## src/rtl/monta_senha_pkg.sv

```systemverilog
// ============================================================================
// Module      : monta_senha_pkg
// Description : Shared types and constants for the keypad password collector
//               (packed password word, key codes, FSM states, buffer ops).
// Revision    : 1.0 - initial release
// ============================================================================
`default_nettype none

package monta_senha_pkg;

  // Digit slots carried in one password word.
  localparam int N_DIGITS = 20;

  // Width of the held-digit counter (0..N_DIGITS).
  localparam int N_W = $clog2(N_DIGITS + 1);

  // Filler value for an unused digit slot.
  localparam logic [3:0] DIGIT_VAZIO = 4'hF;

  // Keypad control codes.
  localparam logic [3:0] KEY_CLEAR = 4'hA;
  localparam logic [3:0] KEY_ENTER = 4'hB;

  // Password word: digits[0] is the first typed digit, at bits [3:0].
  typedef struct packed {
    logic [N_DIGITS-1:0][3:0] digits;
  } senhaPac_t;

  // Collector FSM states; the fourth encoding is unreachable.
  typedef enum logic [1:0] {
    COLETANDO  = 2'd0,
    ENVIANDO   = 2'd1,
    AGUARDANDO = 2'd2
  } monta_estado_t;

  // Commands from the FSM to the digit buffer.
  typedef enum logic [1:0] {
    BUF_NOP   = 2'd0,
    BUF_PUSH  = 2'd1,
    BUF_CLEAR = 2'd2
  } buf_op_t;

  // True for a numeric key code 0x0..0x9.
  function automatic logic is_digit(input logic [3:0] key);
    return (key <= 4'd9);
  endfunction

endpackage : monta_senha_pkg

`default_nettype wire

```

## src/rtl/monta_senha_shift_buffer.sv

```systemverilog
// ============================================================================
// Module      : shift_buffer_senha
// Description : N_DIGITS x 4-bit password register file. PUSH appends a digit
//               while space remains and slides the window (oldest dropped)
//               once full; CLEAR refills every slot with DIGIT_VAZIO.
// Revision    : 1.0 - initial release
// ============================================================================
`default_nettype none

module shift_buffer_senha
  import monta_senha_pkg::*;
#(
  parameter int N_DIGITS = 20
) (
  input  logic                     clk,
  input  logic                     rst,
  input  buf_op_t                  op,
  input  logic [3:0]               digit,
  output logic [N_DIGITS-1:0][3:0] slots,
  output logic [N_W-1:0]           n_digits
);

  logic [N_DIGITS-1:0][3:0] r_slots;
  logic [N_DIGITS-1:0][3:0] w_slots;
  logic [N_W-1:0]           r_n;
  logic [N_W-1:0]           w_n;

  // Next buffer contents for the requested operation.
  always_comb begin
    w_slots = r_slots;
    w_n     = r_n;
    case (op)
      BUF_PUSH: begin
        if (r_n < N_W'(N_DIGITS)) begin
          w_slots[r_n] = digit;
          w_n          = r_n + N_W'(1);
        end else begin
          // Full: slide the window so the newest digits stay searchable.
          for (int i = 0; i < N_DIGITS - 1; i++) begin
            w_slots[i] = r_slots[i+1];
          end
          w_slots[N_DIGITS-1] = digit;
        end
      end
      BUF_CLEAR: begin
        w_slots = {N_DIGITS{DIGIT_VAZIO}};
        w_n     = '0;
      end
      default: ;
    endcase
  end

  // Buffer register; reset leaves every slot empty.
  always_ff @(posedge clk or negedge rst) begin
    if (!rst) begin
      r_slots <= {N_DIGITS{DIGIT_VAZIO}};
      r_n     <= '0;
    end else begin
      r_slots <= w_slots;
      r_n     <= w_n;
    end
  end

  assign slots    = r_slots;
  assign n_digits = r_n;

endmodule : shift_buffer_senha

`default_nettype wire

```

## src/rtl/monta_senha.sv

```systemverilog
// ============================================================================
// Module      : monta_senha
// Description : Keypad-side collector. Assembles typed digits into a
//               senhaPac_t, pulses valid_out to verifica_senha on ENTER,
//               holds the word frozen until done_in, then clears.
//               Optional idle timeout: define MONTA_SENHA_TIMEOUT_EN.
// Revision    : 1.0 - initial release
// ============================================================================
`default_nettype none

module monta_senha
  import monta_senha_pkg::*;
#(
  parameter int N_DIGITS       = 20,
  parameter int TIMEOUT_CYCLES = 50_000_000
) (
  input  logic            clk,
  input  logic            rst,
  input  logic            digit_valid,
  input  logic [3:0]      digit,
  input  logic            done_in,
  output senhaPac_t       senha_teste,
  output logic            valid_out,
  output logic            busy,
  output logic [N_W-1:0]  n_digits
);

  // The slot count must agree with the packed word shared with the verifier.
  if (N_DIGITS != monta_senha_pkg::N_DIGITS || TIMEOUT_CYCLES < 2) begin : g_bad_param
    $error("monta_senha: N_DIGITS must match the package and TIMEOUT_CYCLES must be >= 2");
  end

  monta_estado_t r_state;
  monta_estado_t w_state_next;
  buf_op_t       w_op;
  logic          r_valid_out;
  logic          r_busy;
  logic          w_has_digits;
  logic          w_key_digit;
  logic          w_key_clear;
  logic          w_key_enter;
  logic          w_expire;

  assign w_has_digits = (n_digits != '0);
  assign w_key_digit  = digit_valid && is_digit(digit);
  assign w_key_clear  = digit_valid && (digit == KEY_CLEAR);
  assign w_key_enter  = digit_valid && (digit == KEY_ENTER);

`ifdef MONTA_SENHA_TIMEOUT_EN
  localparam int CNT_W = $clog2(TIMEOUT_CYCLES);

  logic [CNT_W-1:0] r_cnt;
  logic             w_key_accept;

  assign w_key_accept = w_key_digit || w_key_clear || w_key_enter;
  assign w_expire     = (r_state == COLETANDO) && w_has_digits &&
                        (r_cnt == CNT_W'(TIMEOUT_CYCLES - 1));

  // Idle counter: runs only on a partial entry, restarts on any key or expiry.
  always_ff @(posedge clk or negedge rst) begin
    if (!rst) begin
      r_cnt <= '0;
    end else if ((r_state != COLETANDO) || !w_has_digits || w_key_accept || w_expire) begin
      r_cnt <= '0;
    end else begin
      r_cnt <= r_cnt + CNT_W'(1);
    end
  end
`else
  assign w_expire = 1'b0;
`endif

  // State register.
  always_ff @(posedge clk or negedge rst) begin
    if (!rst) begin
      r_state <= COLETANDO;
    end else begin
      r_state <= w_state_next;
    end
  end

  // Next state and buffer command; a key always wins over a timeout clear.
  always_comb begin
    w_state_next = r_state;
    w_op         = BUF_NOP;
    case (r_state)
      COLETANDO: begin
        if (w_key_digit) begin
          w_op = BUF_PUSH;
        end else if (w_key_clear) begin
          w_op = BUF_CLEAR;
        end else if (w_key_enter && w_has_digits) begin
          w_state_next = ENVIANDO;
        end else if (w_expire) begin
          w_op = BUF_CLEAR;
        end
      end
      ENVIANDO: begin
        w_state_next = AGUARDANDO;
      end
      AGUARDANDO: begin
        // Keys in the done_in cycle are dropped; the word stays frozen until now.
        if (done_in) begin
          w_op         = BUF_CLEAR;
          w_state_next = COLETANDO;
        end
      end
      default: begin
        w_op         = BUF_CLEAR;
        w_state_next = COLETANDO;
      end
    endcase
  end

  // Registered handshake outputs, aligned with the state they describe.
  always_ff @(posedge clk or negedge rst) begin
    if (!rst) begin
      r_valid_out <= 1'b0;
      r_busy      <= 1'b0;
    end else begin
      r_valid_out <= (w_state_next == ENVIANDO);
      r_busy      <= (w_state_next != COLETANDO);
    end
  end

  shift_buffer_senha #(
    .N_DIGITS (N_DIGITS)
  ) u_buffer (
    .clk      (clk),
    .rst      (rst),
    .op       (w_op),
    .digit    (digit),
    .slots    (senha_teste.digits),
    .n_digits (n_digits)
  );

  assign valid_out = r_valid_out;
  assign busy      = r_busy;

endmodule : monta_senha

`default_nettype wire

```

## config.mk

```make
export PLATFORM = asap7
export DESIGN_NAME = monta_senha
export DESIGN_NICKNAME = d
export VERILOG_FILES = /design/src/rtl/monta_senha_pkg.sv /design/src/rtl/monta_senha_shift_buffer.sv /design/src/rtl/monta_senha.sv
export SDC_FILE = /design/constraint.sdc
export NUM_CORES = 1
export LEC_CHECK = 0
export BUFFER_PORTS_ARGS = -buffer_cell BUFx2_ASAP7_75t_R
export CAP_MARGIN = 20
export CORE_ASPECT_RATIO = 1.25
export CORE_UTILIZATION = 25
export CORNER = WC
export DETAILED_ROUTE_END_ITERATION = 7
export PLACE_DENSITY_LB_ADDON = 0.25
export SLEW_MARGIN = 30
export SYNTH_ARGS = -nofsm -noshare
export SYNTH_HDL_FRONTEND = slang
export SYNTH_HIERARCHICAL = 1
export SYNTH_MINIMUM_KEEP_SIZE = 0
export SYNTH_SLANG_ARGS = --single-unit
```

## constraint.sdc

```tcl
# times in ps, capacitances in fF
create_clock -name clk -period 660 [get_ports clk]
set_input_delay 99 -clock clk [delete_from_list [all_inputs] [get_ports clk]]
set_output_delay 99 -clock clk [all_outputs]
set_load 5 [all_outputs]
```

==> impl_metrics.json, run 1 <==
{
  "synth.distinct_cells": 30,
  "endpoint_kind": "register",
  "p_per_area_nw_per_um2": 7914,
  "max_slew_margin_pct": 40.73,
  "place_congestion": 0.5483,
  "die-area_um2": 394.9,
  "cp-start-kind": "register",
  "insertion_delay_ps": 98,
  "crit_required_ps": 728,
  "fmax_mhz": 1687,
  "power_switching_share_pct": 45.51,
  "setup.worst_path.start": "r_state[1]$_DFF_PN0_",
  "vias": 6254,
  "period_share_pct": 89.83,
  "grt_pass1_vias": 5478,
  "dieWidth_um": 17.98,
  "cts_root_buf": "BUFx4",
  "cp.arrival_ps": 661,
  "numCtsBuffers": 9,
  "finalHoldWorstSlack_ps": 21.67,
  "crit_fanout": 16,
  "core_um2": 314.0,
  "combPwrFrac_pct": 53.9,
  "portBuffers": 94,
  "clockBufferDepth": 2,
  "status": "complete, no violations",
  "initial_utilization_pct": 25.40,
  "dp_hpwl_mm": 1.556,
  "ant_nets": 0,
  "final_nets": 754,
  "areaGrowthSynthToFinish_pct": 18.83,
  "synth-main-ff-cell": "DFFASRHQNx1",
  "endpoint": "u_buffer/slots[22]$_DFFE_PN1P_",
  "htree_levels": 3,
  "pwr-share-seq_pct": 35.5,
  "synthCells": 583,
  "postLayoutCellArea_um2": 94.77,
  "setup-violations-final": 0,
  "die_y_um": 21.97,
  "post_cts_resized": 0,
  "drt_first_pass_iters": 4,
  "drive_above_1_share_pct": 31.96,
  "r2r_end": "u_buffer/slots[22]$_DFFE_PN1P_",
  "cellInternalPower_mw": 0.4078,
  "finalCriticalPeriod_ps": 592.9,
  "wl_mm": 2.171,
  "grt-ovfl-total": 0,
  "drc": 0,
  "ys_seq_elements": 88,
  "skew_ps": 7.339,
  "power_leakage_nw": 918.4,
  "rsz0062_at_grt": "no",
  "cap_viol_max_count": 0,
  "placed_cell_area_um2": 92.60,
  "synth_top_area_share_pct": 41.83,
  "clkTransAtPathRegs_ps": 42,
  "stdcell_count": 897,
  "p_clk_share_pct": 10.6,
  "synth_area_per_cell_um2": 0.1368,
  "synth_warnings": 33,
  "cts_tree": "built",
  "reg2reg_setup_slack_ps": 67,
  "drt_iter0_drc": 181,
  "r2r-start": "r_state[1]$_DFF_PN0_",
  "grt_max_degree": 35,
  "criticalPathCategory": "register to register",
  "diodes": 0,
  "synth_top_area_cell": "DFFASRHQNx1",
  "seq_area_frac_synth_pct": 41.83,
  "syn-cell-area_um2": 79.75,
  "tightestPinTransition_ps": 189.7,
  "synthArstFlopShare_pct": 100.0,
  "wl_per_cell_um": 2.420,
  "vdd_drop_max_mv": 2.445,
  "hold_viol_final": 0,
  "postCtsSetupRepairBufs": 0,
  "netlist_top_cells_area": "DFFASRHQNx1 (42%), OA21x2 (8.4%), NAND2x1 (5.9%)",
  "finalMaxSlewViolations": 0,
  "io_pins": 95,
  "grt.total_usage_pct": 6.591,
  "worstRegToRegCells": 7,
  "tns_ps": 0,
  "worstHoldPathType": "input port to async pin",
  "viasPerCell": 6.972,
  "power.switching_mw": 0.3413,
  "path_cells": "AND3x1, AND4x1, AO21x1, AO21x2, OAI21x1, NAND2x1, OA21x2",
  "num_rows": 73,
  "dp.cells": 878,
  "slowest_delay_ps": 124,
  "nFillCells": 1546,
  "clock_sinks": 88,
  "crit_slowest_cell": "AO21x2",
  "grt_pass1_wl_mm": 3.219
}
==> per-stage QoR <==
stage | total power [mW] | util (%) | setup WS [ps]
2_1_floorplan | 0.5746 | - | 143.6
3_3_place_gp | 0.6754 | 29.15 | 67.85
3_5_place_dp | 0.6775 | 29.49 | 63.34
4_1_cts | 0.7561 | 30.09 | 71.24
5_1_grt | 0.7795 | 30.18 | 48.20
6_report | 0.7500 | 30.18 | 67.15
==> final cells by class <==
type | count | area, um^2 | share of cell area, %
inverter | 93 | 4.155 | 4.385
tap | 146 | 4.257 | 4.492
sequential | 88 | 33.36 | 35.20
tie | 88 | 3.849 | 4.062
clock buffer | 15 | 1.720 | 1.815
multi-input combinational | 348 | 37.76 | 39.85
timing repair buffer | 118 | 9.579 | 10.11
clock inverter | 1 | 0.08748 | 0.09231
==> synthesized netlist by cell type, types with 8 or more instances <==
cell	number
INVx1	89
OR3x1	25
NAND2x1	54
AOI22x1	28
AO32x1	20
BUFx2	37
OA21x2	66
AO21x1	19
AND4x1	8
AO221x1	31
AND2x2	23
OAI21x1	40
DFFASRHQNx1	88
==> worst max-delay path, delay by kind of cell (launching register included) <==
kind / cells / cell delay (ps)
AOI/OAI and AO/OA: 4 / 314
and+or+nand+nor: 3 / 137
DFF: 1 / 107
==> how the worst min path moves through the flow <==
stage / from / to / slack [ps] / cells past startpoint
final: rst / u_buffer/slots[52]$_DFFE_PN1P_ / 22 / 2
after detailed placement: u_buffer/slots[9]$_DFFE_PN1P_ / u_buffer/slots[9]$_DFFE_PN1P_ / 83 / 1
after global placement: u_buffer/slots[11]$_DFFE_PN1P_ / u_buffer/slots[11]$_DFFE_PN1P_ / 84 / 1
after global routing: rst / u_buffer/slots[36]$_DFFE_PN1P_ / 16 / 2
after CTS: rst / u_buffer/slots[52]$_DFFE_PN1P_ / 18 / 2
after floorplan: rst / u_buffer/slots[0]$_DFFE_PN1P_ / 56 / 0
==> flip-flops by register name, indices dropped and copies added (netlist names) <==
name and cells:
busy 1, r_state 2, u_buffer/n_digits 5, u_buffer/slots 80
==> cells in the final DEF, fill, tap and decap left out, types with 2 or more instances in the layout <==
master / netlist / layout
AO32x1: 20 / 20
AO21x2: 0 / 2
NAND2x1: 54 / 54
TIEHIx1: 2 / 88
BUFx4: 0 / 9
AO221x1: 31 / 31
INVx2: 2 / 2
INVx3: 2 / 2
AND5x1: 6 / 6
OA21x2: 66 / 66
OR3x1: 25 / 25
AND3x1: 7 / 7
BUFx16f: 0 / 2
BUFx6f: 6 / 5
OAI21x1: 40 / 40
BUFx10: 0 / 2
AND2x2: 23 / 23
DFFASRHQNx1: 88 / 88
AOI21x1: 2 / 2
BUFx3: 7 / 2
AND4x1: 8 / 8
INVx1: 89 / 89
BUFx2: 37 / 110
BUFx5: 1 / 2
OR4x1: 7 / 7
AO21x1: 19 / 17
NAND2x2: 7 / 7
AOI22x1: 28 / 28
==> per-layer routing <==
layer / vias to the layer above / global-route usage (%) / wire length, um
M4: 62 / 1.415 / 150
M7: - / 0 / 0
M5: 0 / 1.770 / 51
M1: 2262 / - / -
M6: 0 / 0 / 0
M2: 3611 / 15.53 / 879
M3: 319 / 13.34 / 1090
==> power by group through the flow <==
stage	combinational (mW)	sequential [mW]	clock (mW)
2_1_floorplan	0.318	0.257	0
3_3_place_gp	0.405	0.271	0
3_5_place_dp	0.407	0.270	0
4_1_cts	0.408	0.267	0.0809
5_1_grt	0.424	0.271	0.0845
6_report	0.405	0.266	0.0794
==> timing repair <==
action,4_1_cts,5_1_grt
hold buffers,1,0
hold endpoints to repair,10,0
setup endpoints to repair,0,0
==> logic make-up (layout without fill, tap and decap cells) <==
family | Yosys count | count (layout) | share of synthesized area (%)
and+or+nand+nor | 139 | 139 | 16.33
xor gates and xnor gates | 2 | 2 | 0.4022
other | 2 | 88 | 0.1097
DFF | 88 | 88 | 41.83
AOI/OAI and AO/OA | 207 | 207 | 30.59
buffers and inverters | 145 | 227 | 10.75
No activity file was read; power rests on OpenSTA's default activity.
==> run 2, diff against run 1 <==
- RECOVER_POWER: not set -> 100
==> run 2 against run 1 <==
Maximum frequency up 0.22%. Clock skew about the same. Final area down 0.88%. Flip-flop and latch count unchanged. Total power down 0.36%. Non-clock buffer count unchanged. Register-to-register slack about the same. Hold slack better by 16 ps. Global-route usage unchanged. Sequential power about the same. Critical path depth unchanged. First-iteration DRC count down 12%.
==> impl_metrics.json, run 2 (synthesis gave the netlist of run 1 again) <==
{
  "dp_hpwl_mm": 1.556,
  "post-route-util_pct": 29.92,
  "final_nets": 754,
  "criticalPathCategory": "register to register",
  "crit_fanout": 16,
  "drt_first_pass_iters": 4,
  "drc": 0,
  "vdd_drop_max_mv": 2.445,
  "drt_iter0_drc": 159,
  "cts_tree": "built",
  "areaGrowthSynthToFinish_pct": 17.79,
  "status": "complete, no violations",
  "largest_reg_flops": 80,
  "die-area_um2": 394.9,
  "diodes": 0,
  "tns_ps": 0,
  "layout_commonest_cell": "BUFx2",
  "stdcell_count": 897,
  "endpoint_kind": "register",
  "wl_m3_mm": 1.095,
  "dp.cells": 878,
  "grt-ovfl-total": 0,
  "io_pins": 95,
  "initial_utilization_pct": 25.40,
  "place_congestion": 0.5483,
  "postLayoutCellArea_um2": 93.94,
  "num_rows": 73,
  "finalHoldWorstSlack_ps": 38.09,
  "clock_sinks": 88,
  "timing.final.ws_setup_ps": 68.44,
  "clkTransAtPathRegs_ps": 42,
  "wl_m2_um": 895,
  "grt_pass1_vias": 5478,
  "max_slew_margin_pct": 26.26,
  "grt.total_usage_pct": 6.591,
  "finalCriticalPeriod_ps": 591.6,
  "clockBufferDepth": 2,
  "grt_max_degree": 35,
  "wl_mm": 2.181,
  "viasPerCell": 6.944,
  "drive_above_1_share_pct": 31.16,
  "dp_worst_setup_slack_ps": 63.34,
  "portBuffers": 94,
  "p_per_area_nw_per_um2": 7956,
  "fmax_mhz": 1690,
  "ant_nets": 0,
  "dieWidth_um": 17.98,
  "crit_required_ps": 728,
  "placed_cell_area_um2": 92.60,
  "wl_per_cell_um": 2.431,
  "wl_m4_um": 140,
  "total_power_mw": 0.7473,
  "vias": 6229,
  "cp.arrival_ps": 659,
  "final_cell_mix": "BUFx2 (114), INVx1 (92), DFFASRHQNx1 (88), TIEHIx1 (88), OA21x2 (66)",
  "numCtsBuffers": 9,
  "period_share_pct": 89.63,
  "core_um2": 314.0,
  "skew_ps": 7.330,
  "insertion_delay_ps": 98,
  "grt_pass1_wl_mm": 3.219,
  "finalMaxSlewViolations": 0,
  "worstHoldPathType": "input port to async pin",
  "hold_viol_final": 0,
  "cap_viol_max_count": 0,
  "die_y_um": 21.97,
  "setup-violations-final": 0,
  "tightestPinTransition_ps": 236.0,
  "htree_levels": 3,
  "power_leakage_nw": 898.6,
  "cp-start-kind": "register",
  "cts_root_buf": "BUFx4",
  "rsz0062_at_grt": "no"
}
[run 2: changes by cell type in the layout (fill, tap and decap cells not counted)]
cell and change:
BUFx16f -2, BUFx5 -2, NAND2x1 +3, BUFx2 +4, INVx1 +3, NAND2x2 -3, INVx3 -2, INVx2 -1
[run 2: cell type report]
class / count / area (um^2)
clock buffers: 15 / 1.720
flip-flops and latches: 88 / 33.36
inverters: 93 / 4.082
tie cells: 88 / 3.849
fillers: 1551 / 220.0
multi-input cells: 348 / 37.59
clock inverters: 1 / 0.08748
well taps: 146 / 4.257
repair buffers: 118 / 8.996
[run 2: final timing paths]
path	start	endpoint	slack (ps)	cells past startpoint
min	rst	u_buffer/slots[52]$_DFFE_PN1P_	38	2
min reg2reg	u_buffer/slots[42]$_DFFE_PN1P_	u_buffer/slots[42]$_DFFE_PN1P_	83	1
max in group asynchronous	rst	u_buffer/slots[70]$_DFFE_PN1P_	104	5
min in group clk	done_in	r_state[1]$_DFF_PN0_	56	4
max reg2reg	r_state[1]$_DFF_PN0_	u_buffer/slots[22]$_DFFE_PN1P_	68	7
max	r_state[1]$_DFF_PN0_	u_buffer/slots[22]$_DFFE_PN1P_	68	7
[run 2: report_power, final]
group / internal (mW) / leakage [nW] / switching, mW
clock: 0.0371 / 30.9 / 0.0423
combinational: 0.157 / 637 / 0.244
sequential: 0.212 / 230 / 0.0534
[run 2: per-layer routing]
metal	vias to the layer above	global-route usage (%)	part of all wire [%]
M4	58	1.415	6.4
M3	301	13.34	50
M6	0	0	0
M1	2262	-	-
M7	-	0	0
M5	0	1.770	2.3
M2	3608	15.53	41
[run 2: critical path, cell delays in order, from the launching register on]
cell and delay, ps:
DFFASRHQNx1 106, AND3x1 49, AND4x1 55, AO21x1 74, AO21x2 124, OAI21x1 79
NAND2x1 33, OA21x2 36
[run 2: repair_timing]
action | CTS | global route
setup buffers | 0 | 0
hold buffers | 1 | 0
hold endpoints to repair | 10 | 0
resized for setup | 0 | 0
==> run 3, diff against run 2 <==
- ABC_AREA: not set -> 1
- SLEW_MARGIN: 30 -> 5
==> run 3 against run 2 <==
The run now ends with max-slew violations unresolved. Final area increased by 18%. Via count increased by 8.2%. Global-route usage decreased by 0.14 points. Combinational power increased by 9.7%. Final cell count increased by 23%. Critical path depth increased by 4. Critical path type unchanged. Largest cell class unchanged.
==> impl_metrics.json, run 3 <==
{
  "status": "finished, violations left",
  "violations": "max-slew violations",
  "vias": 6742,
  "clockBufferDepth": 2,
  "synth.distinct_cells": 21,
  "post_cts_resized": 0,
  "max_slew_margin_pct": -21.18,
  "viasPerCell": 6.107,
  "finalCriticalPeriod_ps": 582.4,
  "grt-ovfl-total": 0,
  "wl_per_cell_um": 2.178,
  "hold_viol_final": 0,
  "criticalPathCategory": "register to register",
  "wl_m2_um": 935,
  "cts_hold_buf": 0,
  "drive_above_1_share_pct": 14.30,
  "cap_viol_max_count": 0,
  "cp.arrival_ps": 633,
  "dp_worst_setup_slack_ps": 97.02,
  "areaGrowthSynthToFinish_pct": 17.35,
  "wl_m4_um": 152,
  "synth_top_area_cell": "DFFASRHQNx1",
  "synth_top_area_share_pct": 35.31,
  "stdcell_count": 1104,
  "fmax_mhz": 1717,
  "insertion_delay_ps": 80,
  "drc": 0,
  "die_y_um": 23.73,
  "grt_pass1_vias": 6291,
  "vdd_drop_max_mv": 1.632,
  "dp.cells": 1088,
  "ys_seq_elements": 88,
  "power_leakage_nw": 1133,
  "finalMaxSlewViolations": 78,
  "drt_first_pass_iters": 3,
  "wl_m3_mm": 1.265,
  "tightestPinTransition_ps": 387.8,
  "crit_fanout": 37,
  "grt_max_degree": 46,
  "clock_sinks": 88,
  "die-area_um2": 460.1,
  "wl_mm": 2.404,
  "drt_iter0_drc": 94,
  "synthArstFlopShare_pct": 100.0,
  "crit_required_ps": 711,
  "timing.final.ws_setup_ps": 77.57,
  "skew_ps": 5.591,
  "postLayoutCellArea_um2": 110.9,
  "ys_top_cells_by_count": "NAND2x1 (276), INVx1 (103), AOI21x1 (102)",
  "postCtsSetupRepairBufs": 0,
  "synth_warnings": 33,
  "finalHoldWorstSlack_ps": 57.15,
  "diodes": 0,
  "synth.most_common_cell": "NAND2x1",
  "final_nets": 947,
  "setup-violations-final": 0,
  "initial_utilization_pct": 25.23,
  "io_pins": 95,
  "placed_cell_area_um2": 108.6,
  "numCtsBuffers": 9,
  "dieWidth_um": 19.39,
  "dp_hpwl_mm": 1.782,
  "netlist_top_cells_area": "DFFASRHQNx1 (35%), NAND2x1 (26%), AOI21x1 (13%)",
  "synth-main-ff-cell": "DFFASRHQNx1",
  "place_congestion": 0.5280,
  "syn-cell-area_um2": 94.46,
  "rsz0062_at_grt": "no",
  "grt.total_usage_pct": 6.451,
  "final_cell_mix": "NAND2x1 (276), AOI21x1 (102), OAI21x1 (101), BUFx2 (101), INVx1 (100)",
  "post-route-util_pct": 29.61,
  "seq_area_frac_synth_pct": 35.31,
  "cp-start-kind": "register",
  "portBuffers": 94,
  "cts_root_buf": "BUFx8",
  "ant_nets": 0,
  "tns_ps": 0,
  "htree_levels": 3,
  "worstHoldPathType": "input port to register",
  "cts_tree": "built",
  "core_um2": 374.4,
  "grt_pass1_wl_mm": 3.668,
  "synth_area_per_cell_um2": 0.1232,
  "p_per_area_nw_per_um2": 6439,
  "clkTransAtPathRegs_ps": 26,
  "largest_reg_flops": 80,
  "period_share_pct": 88.25,
  "num_rows": 80,
  "endpoint_kind": "register",
  "layout_commonest_cell": "NAND2x1",
  "total_power_mw": 0.7138,
  "synthCells": 767
}
-- run 3: cell types whose count changed after synthesis, sizes merged, moves of 15 or more --
cell   before  now
NAND2      61  276
AOI21       2  102
OA21       66    0
OAI21      40  101
NOR2        2   40
AO221      32    0
AOI22      28    0
OR3        25    0
AND2       23    1
AO32       20    0
BUF        52   32
AO21       19    4
INV        93  108
-- run 3: path summary, 6_finish.rpt --
kind,cells after the start,slack [ps],from,endpoint
max,11,78,r_state[1]$_DFF_PN0_,u_buffer/slots[78]$_DFFE_PN1P_
min,4,57,done_in,r_state[1]$_DFF_PN0_
max reg2reg,11,78,r_state[1]$_DFF_PN0_,u_buffer/slots[78]$_DFFE_PN1P_
min reg2reg,1,104,u_buffer/n_digits[1]$_DFFE_PN0P_,u_buffer/n_digits[1]$_DFFE_PN0P_
max in group asynchronous,2,177,rst,u_buffer/slots[46]$_DFFE_PN1P_
min in group asynchronous,1,141,rst,u_buffer/slots[14]$_DFFE_PN1P_
-- run 3: critical path, cell delays in order, from the launching register on --
cell         delay [ps]
DFFASRHQNx1         107
INVx1                37
OAI21x1              29
INVx1                19
AO21x2               29
INVx1                20
NOR2x1               34
BUFx3               125
NOR2x1               74
AOI21x1              35
NAND2x1              19
NAND2x1              20
-- run 3: power by group --
group | switching, mW | internal (mW)
combinational | 0.317 | 0.122
sequential | 0.0141 | 0.160
clock | 0.0466 | 0.0523
-- run 3: layer usage --
metal	global-route usage (%)	vias to the layer above	share of wire [%]
M1	-	2639	-
M2	13.74	3837	39
M3	13.90	208	53
M4	2.298	58	6.3
M5	1.309	0	2.0
M6	0	0	0
M7	0	-	0
-- run 3: cell type report --
cell class | count | area (um^2)
fill | 1928 | 263.6
clock buffer | 13 | 2.202
clock inverter | 3 | 0.2770
sequential | 88 | 33.36
inverter | 108 | 4.870
tap | 160 | 4.666
tie | 88 | 3.849
timing repair buffer | 107 | 8.048
multi-input combinational | 537 | 53.58
-- run 3: logic make-up after synthesis --
kind of cell / after synthesis / share of synthesized area, %
and+or+nand+nor: 330 / 31.27
AOI/OAI and AO/OA: 207 / 25.45
buffers and inverters: 140 / 7.872
DFF: 88 / 35.31
other: 2 / 0.09261
